--- src/rtl/cic_dec_ctrl.sv ---
`default_nettype none
// ----------------------------------------------------------------------------
// cic_dec_ctrl : rate-change, flush and start-up discard controller for a CIC
//                decimation filter.                              Rev 1.0
// ----------------------------------------------------------------------------
module cic_dec_ctrl #(
  parameter int N         = 3,
  parameter int BIN       = 12,
  parameter int BOUT      = 24,
  parameter int R_MAX     = 64,
  parameter int RW        = 7,
  parameter int FLUSH_CYC = 4
) (
  input  logic            clk,
  input  logic            rst_n,
  input  logic [RW-1:0]   cfg_rate,
  input  logic            cfg_valid,
  output logic            cfg_ready,
  output logic            cfg_err,
  input  logic [BIN-1:0]  s_data,
  input  logic            s_valid,
  output logic            s_ready,
  output logic            cic_clr,
  output logic [RW-1:0]   cic_rate,
  output logic [BIN-1:0]  cic_din,
  output logic            cic_din_valid,
  input  logic [BOUT-1:0] cic_dout,
  input  logic            cic_dout_valid,
  output logic [BOUT-1:0] m_data,
  output logic            m_valid,
  output logic            busy,
  output logic            locked
);

  localparam int FW = (FLUSH_CYC > 1) ? $clog2(FLUSH_CYC) : 1;
  localparam int DW = (N > 0) ? $clog2(N + 1) : 1;

  localparam logic [1:0] S_IDLE   = 2'd0;
  localparam logic [1:0] S_FLUSH  = 2'd1;
  localparam logic [1:0] S_SETTLE = 2'd2;
  localparam logic [1:0] S_RUN    = 2'd3;

  logic [1:0]      state_q,     state_d;
  logic [RW-1:0]   cic_rate_q,  cic_rate_d;
  logic [FW-1:0]   flush_cnt_q, flush_cnt_d;
  logic [DW-1:0]   disc_cnt_q,  disc_cnt_d;
  logic            cfg_err_q,   cfg_err_d;
  logic [BOUT-1:0] m_data_q,    m_data_d;
  logic            m_valid_q,   m_valid_d;
  logic            cfg_ready_q;
  logic            s_ready_q;
  logic            cic_clr_q;
  logic            busy_q;
  logic            locked_q;

  logic            cfg_acc;
  logic            rate_ok;

  assign cfg_acc = cfg_valid & cfg_ready_q;
  assign rate_ok = (cfg_rate >= RW'(2)) && (cfg_rate <= RW'(R_MAX));

  always_comb begin
    state_d     = state_q;
    cic_rate_d  = cic_rate_q;
    flush_cnt_d = flush_cnt_q;
    disc_cnt_d  = disc_cnt_q;
    cfg_err_d   = 1'b0;
    m_valid_d   = 1'b0;
    m_data_d    = m_data_q;

    case (state_q)
      S_FLUSH: begin
        if (flush_cnt_q == FW'(FLUSH_CYC - 1)) begin
          state_d    = S_SETTLE;
          disc_cnt_d = DW'(N);
        end else begin
          flush_cnt_d = flush_cnt_q + FW'(1);
        end
      end
      S_SETTLE: begin
        // Start-up transient: swallow N strobes, the last one included.
        if (cic_dout_valid) begin
          disc_cnt_d = (disc_cnt_q != '0) ? disc_cnt_q - DW'(1) : '0;
          if (disc_cnt_q <= DW'(1)) begin
            state_d = S_RUN;
          end
        end
      end
      S_RUN: begin
        if (cic_dout_valid) begin
          m_valid_d = 1'b1;
          m_data_d  = cic_dout;
        end
      end
      default: ;
    endcase

    // A legal rate request overrides the state progression above; the
    // RUN-state forwarding in the accept cycle is deliberately kept.
    if (cfg_acc) begin
      if (rate_ok) begin
        state_d     = S_FLUSH;
        cic_rate_d  = cfg_rate;
        flush_cnt_d = '0;
      end else begin
        cfg_err_d = 1'b1;
      end
    end
  end

  always_ff @(posedge clk or negedge rst_n) begin
    if (!rst_n) begin
      state_q     <= S_IDLE;
      cic_rate_q  <= '0;
      flush_cnt_q <= '0;
      disc_cnt_q  <= '0;
      cfg_err_q   <= 1'b0;
      m_data_q    <= '0;
      m_valid_q   <= 1'b0;
      cfg_ready_q <= 1'b1;
      s_ready_q   <= 1'b0;
      cic_clr_q   <= 1'b1;
      busy_q      <= 1'b0;
      locked_q    <= 1'b0;
    end else begin
      state_q     <= state_d;
      cic_rate_q  <= cic_rate_d;
      flush_cnt_q <= flush_cnt_d;
      disc_cnt_q  <= disc_cnt_d;
      cfg_err_q   <= cfg_err_d;
      m_data_q    <= m_data_d;
      m_valid_q   <= m_valid_d;
      // Control outputs are decoded from the next state so they are glitch-free flops.
      cfg_ready_q <= (state_d != S_FLUSH);
      s_ready_q   <= (state_d == S_SETTLE) || (state_d == S_RUN);
      cic_clr_q   <= (state_d == S_IDLE) || (state_d == S_FLUSH);
      busy_q      <= (state_d == S_FLUSH) || (state_d == S_SETTLE);
      locked_q    <= (state_d == S_RUN);
    end
  end

  assign cfg_ready     = cfg_ready_q;
  assign cfg_err       = cfg_err_q;
  assign s_ready       = s_ready_q;
  assign cic_clr       = cic_clr_q;
  assign cic_rate      = cic_rate_q;
  assign cic_din       = s_data;
  assign cic_din_valid = s_valid & s_ready_q;
  assign m_data        = m_data_q;
  assign m_valid       = m_valid_q;
  assign busy          = busy_q;
  assign locked        = locked_q;

endmodule
`default_nettype wire

--- config.mk ---
export PLATFORM = ihp-sg13g2
export DESIGN_NAME = cic_dec_ctrl
export DESIGN_NICKNAME = d
export VERILOG_FILES = /design/src/rtl/cic_dec_ctrl.sv
export SDC_FILE = /design/constraint.sdc
export NUM_CORES = 1
export LEC_CHECK = 0
export BUFFER_PORTS_ARGS = -buffer_cell sg13g2_buf_2
export CAP_MARGIN = 5
export CORE_MARGIN = 24
export CORE_UTILIZATION = 47
export DETAILED_ROUTE_END_ITERATION = 7
export PLACE_DENSITY = 0.82
export RECOVER_POWER = 25
export SLEW_MARGIN = 15
export SYNTH_ARGS = -nofsm -noshare
export SYNTH_HDL_FRONTEND = slang
export SYNTH_SLANG_ARGS = --single-unit
--- constraint.sdc ---
create_clock -name clk -period 1.2 [get_ports clk]
set_input_delay 0.06 -clock clk [delete_from_list [all_inputs] [get_ports clk]]
set_output_delay 0.06 -clock clk [all_outputs]
set_load 0.05 [all_outputs]
==> results of run 1 <==
-- metal layers --
metal,vias to the layer above,track usage [%],wire [um]
Metal5,-,0,0
Metal4,0,0,82
Metal3,21,8.14,2940
Metal2,618,14.1,3930
Metal1,755,-,-
-- path summary, 6_finish.rpt --
kind	endpoint	depth (start not counted)	slack [ps]	from
worst max register to register	m_data[17]	4	250	s_ready
max in group asynchronous	m_data[11]	3	680	rst_n
worst min-delay path	m_data[2]	2	30	cic_dout[2]
worst max-delay path	m_data[17]	4	250	s_ready
min in group asynchronous	cic_rate[1]	1	140	rst_n
worst min register to register	cic_rate[6]	2	310	cic_rate[6]
-- logic make-up after synthesis --
group,Yosys count
flops,43
simple gates,45
buf+inv,25
mux,24
compound gates,27
-- final cells by class --
| type | count | area, sq um | area share, % |
|---|---|---|---|
| Sequential cell | 43 | 2110 | 49.6 |
| Inverter | 5 | 27.2 | 0.640 |
| Multi-Input combinational cell | 96 | 1150 | 27.1 |
| Timing Repair Buffer | 92 | 806 | 19.0 |
| Clock buffer | 9 | 131 | 3.07 |
| Clock inverter | 5 | 27.2 | 0.640 |
-- per-stage QoR --
step | total power [uW] | hold WS [ps] | cell area [sq um]
after CTS | 6080 | 14.3 | 4250
after floorplan | 4800 | 157 | 3450
after global routing | 6300 | 0.547 | 4250
after global placement | 5440 | 120 | 4100
final | 6010 | 26.8 | 4250
after detailed placement | 5490 | 120 | 4100
-- cell usage in the layout, fill, tap and decap left out, drive strengths merged --
| master | n |
|---|---|
| or3 | 5 |
| mux2 | 24 |
| nor2 | 3 |
| a22oi | 3 |
| and2 | 4 |
| and3 | 2 |
| inv | 10 |
| nand3b | 2 |
| nand2 | 7 |
| a21oi | 4 |
| dfrbpq | 43 |
| nor2b | 10 |
| o21ai | 12 |
| buf | 101 |
| nand2b | 3 |
| or2 | 2 |
| a21o | 6 |
| nor4 | 2 |
| nor3 | 2 |
| nand3 | 3 |
| a221oi | 2 |
-- state kept, by name, summed over array words and instances, names as in the netlist, 2 cells and up --
register and cells:
cic_rate 7, disc_cnt_q 2, m_data 24, flush_cnt_q 2
-- critical path: stages, from the launching register on --
cell and delay (ps):
dfrbpq_1 220, nand3_1 140, buf_1 130, buf_1 180
mux2_1 170
-- power groups by stage --
| stage | sequential (uW) | combinational, uW | clock (uW) |
|---|---|---|---|
| floorplan | 3990 | 808 | 0 |
| global placement | 3100 | 2350 | 0 |
| detailed placement | 3110 | 2370 | 0 |
| CTS | 3090 | 2380 | 612 |
| global route | 3150 | 2490 | 663 |
| finish | 3080 | 2340 | 590 |
==> impl_metrics.json, run 1 <==
{
  "antenna_found_initial": 0,
  "h-tree-depth": 3,
  "fin_crit_ps": 950,
  "gp_congestion": 0.539,
  "yosys_most_used_dff": "dfrbpq_1",
  "synth_most_common_cell": "dfrbpq_1",
  "tns_ps": 0,
  "ys_types": 26,
  "synth-simple-area-share_pct": 12.6,
  "maxCapViolations": 0,
  "avgRoutedWirePerCell_um": 27.8,
  "layout_setup_ws_ps": 250,
  "drc": 0,
  "max_freq_mhz": 1050,
  "drive_gt1_share_pct": 35.6,
  "leakage_uw": 0.204,
  "clk_path_buf_depth": 2,
  "p_int_uw": 3970,
  "power_frac_comb_pct": 39.0,
  "die_area_sq_mm": 0.0179,
  "synth_warnings": 1,
  "start_util_pct": 48.6,
  "cts_tree": "done",
  "power_frac_seq_pct": 51.2,
  "pwr-share-clk_pct": 9.8,
  "critical_path_class": "flip-flop to flip-flop",
  "fin_skew_ps": 3.44,
  "netlist_area_sq_mm": 0.00345,
  "end_kind": "flip-flop",
  "synth_top_area_cell": "dfrbpq_1",
  "synth_area_per_cell_sq_um": 21.1,
  "relSlewSlack_pct": 91.5,
  "sw_frac_of_total_pct": 33.9,
  "drv_slew": 0,
  "wl_mm": 6.95,
  "num_rows": 22,
  "final_hold_viol_count": 0,
  "cp.arrival_ps": 1060,
  "final.period_utilization_pct": 79.1,
  "layout.cells.non_filler": 250,
  "worst_pin_slew_ps": 213,
  "preCtsSetupSlack_ps": 142,
  "grt_max_degree": 9,
  "cp_data_required_time_ps": 1310,
  "crit_path_start_kind": "flip-flop",
  "dp_cells": 236,
  "postCtsResizedCells": 0,
  "clk_pin_slew_ps": 40,
  "grt_overflow": 0,
  "dr.pass1.iters": 4,
  "power_switching_uw": 2040,
  "synth_fp_nets": 212,
  "final_core_util_pct": 59.8,
  "synth_seq_cells": 43,
  "cts_hold_buf": 0,
  "powerDensity_mw_per_mm2": 1410,
  "vias": 1394,
  "die_w_um": 134,
  "antenna_left": 0,
  "setup-violations-final": 0,
  "vdd_drop_max_v": 0.00810,
  "synth_mux_area_share_pct": 12.6,
  "avgViaCountPerCell": 5.58,
  "yosys-top-cells-count": "43 x dfrbpq_1, 24 x mux2_1, 14 x buf_1",
  "nets": 295,
  "clk_latency_ps": 220,
  "fill_cells": 381,
  "cp_max_fo": 7,
  "io_pins": 99,
  "numCtsBuffers": 9,
  "cts_root_buffer": "buf_4",
  "cts_setup_buffers": 0,
  "hold_class": "input pin to flip-flop",
  "synthTopCellsByArea": "dfrbpq_1 61%, mux2_1 13%, o21ai_1 3.2%, buf_1 2.9%, nor2b_1 2.4%",
  "synth_comb_area_leader": "simple AND/OR/NAND/NOR gates",
  "grt_pass1_vias": 1496,
  "coreArea_sq_mm": 0.00711,
  "drtIter0Drc": 48,
  "port_buffers": 74,
  "rsz0062_at_grt": "no",
  "clock_sinks": 43,
  "grt_pass1_wl_mm": 10.3,
  "grt_usage_pct": 5.39,
  "insertedDiodeCount": 0,
  "synth-compound-area-share_pct": 8.19,
  "synth-seq-area-share_pct": 61.0,
  "taps": 0,
  "syn_to_final_growth_pct": 23.1,
  "outcome": "complete, no violations",
  "synth_xor_area_share_pct": 0,
  "dp_hpwl_mm": 5.78,
  "drv_fanout": 0,
  "synth_top_area_share_pct": 61.0,
  "die_height_um": 134,
  "synthCells": 164
}
No activity file was read; power rests on OpenSTA's default activity.
==> inputs of run 2 (changes only) <==
--- a/config.mk
+++ b/config.mk
@@ -5,10 +5,11 @@
 export SDC_FILE = /design/constraint.sdc
 export NUM_CORES = 1
 export LEC_CHECK = 0
+export ABC_AREA = 1
 export BUFFER_PORTS_ARGS = -buffer_cell sg13g2_buf_2
 export CAP_MARGIN = 5
 export CORE_MARGIN = 24
-export CORE_UTILIZATION = 47
+export CORE_UTILIZATION = 46
 export DETAILED_ROUTE_END_ITERATION = 7
 export PLACE_DENSITY = 0.82
 export RECOVER_POWER = 25
==> constraint.sdc (replaced) <==
create_clock -name clk -period 1 [get_ports clk]
set_input_delay 0.05 -clock clk [delete_from_list [all_inputs] [get_ports clk]]
set_output_delay 0.05 -clock clk [all_outputs]
set_load 0.05 [all_outputs]
==> impl_metrics.json, run 2 <==
{
  "outcome": "complete, no violations",
  "hold_class": "input pin to flip-flop",
  "vias": 1380,
  "reg2reg_to": "m_data[10]",
  "drtIter0Drc": 74,
  "final_core_util_pct": 65.9,
  "synth_fp_nets": 200,
  "grt_usage_pct": 5.42,
  "h-tree-depth": 3,
  "rsz0062_at_grt": "no",
  "port_buffers": 74,
  "avgRoutedWirePerCell_um": 27.8,
  "yosys-top-cells-count": "43 x dfrbpq_1, 24 x mux2_1, 19 x nand2_1",
  "synth_area_per_cell_sq_um": 21.4,
  "netlist_area_sq_mm": 0.00325,
  "r2r_start": "state_q[0]",
  "wl_metal2_mm": 3.89,
  "maxCapViolations": 0,
  "die_w_um": 132,
  "taps": 0,
  "clk_path_buf_depth": 2,
  "antenna_left": 0,
  "drc": 0,
  "powerDensity_mw_per_mm2": 1610,
  "largest_register_ffs": 24,
  "final_hold_viol_count": 0,
  "io_pins": 99,
  "tns_ps": 0,
  "leakage_uw": 0.175,
  "synth_top_area_cell": "dfrbpq_1",
  "cp_data_required_time_ps": 1050,
  "coreArea_sq_mm": 0.00667,
  "grt_max_degree": 9,
  "drv_fanout": 0,
  "fill_cells": 326,
  "drv_slew": 0,
  "cts_root_buffer": "buf_4",
  "grt_pass1_vias": 1348,
  "clk_latency_ps": 230,
  "synth-seq-area-share_pct": 64.8,
  "cp_max_fo": 8,
  "dr.pass1.iters": 4,
  "crit_path_start_kind": "input pin",
  "max_freq_mhz": 1100,
  "final.period_utilization_pct": 91.1,
  "top_layer_used": "Metal4",
  "synth_top_area_share_pct": 64.8,
  "end_kind": "async pin",
  "insertedDiodeCount": 0,
  "numCtsBuffers": 9,
  "grt_pass1_wl_mm": 9.94,
  "wl_metal3_mm": 3.29,
  "wl_metal4_um": 92,
  "nets": 305,
  "dp_hpwl_mm": 5.49,
  "synth_most_common_cell": "dfrbpq_1",
  "avgViaCountPerCell": 5.27,
  "final_cell_mix": "73 x buf_2, 42 x dfrbpq_1, 24 x mux2_1",
  "whs_path_depth": 2,
  "critical_path_class": "input pin to async pin",
  "antenna_found_initial": 0,
  "gp_congestion": 0.581,
  "setup-violations-final": 0,
  "die_height_um": 132,
  "worst_pin_slew_ps": 238,
  "cp.arrival_ps": 960,
  "relSlewSlack_pct": 90.5,
  "drive_gt1_share_pct": 34.7,
  "ys_types": 19,
  "start_util_pct": 48.8,
  "mostFrequentLayoutCell": "buf_2",
  "r2r_cells": 4,
  "cts_tree": "done",
  "synthCells": 152,
  "synth_warnings": 1,
  "vdd_drop_max_v": 0.00933,
  "synthTopCellsByArea": "dfrbpq_1 65%, mux2_1 13%, nand2_1 4.2%, o21ai_1 3.1%, buf_1 2.7%",
  "synth_seq_cells": 43,
  "fin_crit_ps": 911,
  "fin_skew_ps": 6.06,
  "clk_pin_slew_ps": 50,
  "hold_start": "cic_dout[5]",
  "wl_mm": 7.27,
  "clock_sinks": 43,
  "yosys_most_used_dff": "dfrbpq_1",
  "num_rows": 21,
  "ff2ff_setup_slack_ps": 100,
  "syn_to_final_growth_pct": 35.1,
  "die_area_sq_mm": 0.0174,
  "min_to": "m_data[5]",
  "cts_setup_buffers": 0,
  "grt_overflow": 0
}
[run 2: cell types whose count changed after synthesis, moves of 3 or more]
| cell | before | now |
|---|---|---|
| nor2b_1 | 9 | 3 |
| buf_2 | 4 | 1 |
| nand2b_1 | 3 | 0 |
| a21o_1 | 6 | 0 |
| and2_1 | 4 | 1 |
| nor3_2 | 0 | 3 |
| inv_1 | 5 | 16 |
| or3_1 | 3 | 0 |
| nand2_1 | 7 | 19 |
[run 2: power by group]
part	switching [uW]	total, uW	internal, uW
Sequential	271	3680	3410
Combinational	1740	2620	882
Clock	388	756	368
Total	2400	7060	4660
[run 2: cell type report]
cell class	instances	area, sq um	area share, %
inverter	19	112	2.56
multi-input combinational	74	878	20.0
clock buffer	11	145	3.30
clock inverter	5	27.2	0.620
timing repair buffer	110	1120	25.5
sequential	43	2110	48.0
[run 2: worst max-delay path, stage by stage]
cell,delay (ps)
dlygate4sd3_1,350
buf_1,110
buf_1,200
buf_1,250
[run 2: logic make-up after synthesis]
logic type	synth area share [%]
flip-flops	64.8
multiplexers	13.4
buffers and inverters	8.31
AO/OA/AOI/OAI	4.29
AND/OR/NAND/NOR	9.21
[run 2: through the flow]
stage	instances	power (uW)	setup slack, ps	cell area (sq um)	hold slack (ps)
global route	262	7370	7.14	4390	0.745
floorplan	152	5520	-34.0	3250	147
detailed placement	225	6300	61.4	3900	100
global placement	225	6240	95.8	3900	100
finish	262	7060	89.0	4390	10.5
CTS	244	7070	46.9	4120	0.658
[run 2: per-layer routing]
layer	vias up	GRT usage (%)
Metal5	-	0
Metal4	0	0
Metal3	12	8.85
Metal2	639	13.3
Metal1	729	-
[run 2: how the worst max path moves through the flow]
stage                     slack [ps]       endpoint            from  cells past startpoint
final                             90      m_data[8]           rst_n                      4
after global routing               7  disc_cnt_q[0]  flush_cnt_q[0]                      7
after CTS                         50     m_data[23]      state_q[0]                      4
after detailed placement          60     m_data[23]         s_ready                      4
after global placement           100      m_data[2]      state_q[0]                      4
after floorplan                  -30     m_data[10]         s_ready                      4
[run 2: timing repair]
item / in CTS / in global routing
hold endpoints to repair: 3 / 18
resized for setup: 0 / 3
hold buffers: 3 / 18
endpoints found under the setup margin: 0 / 14
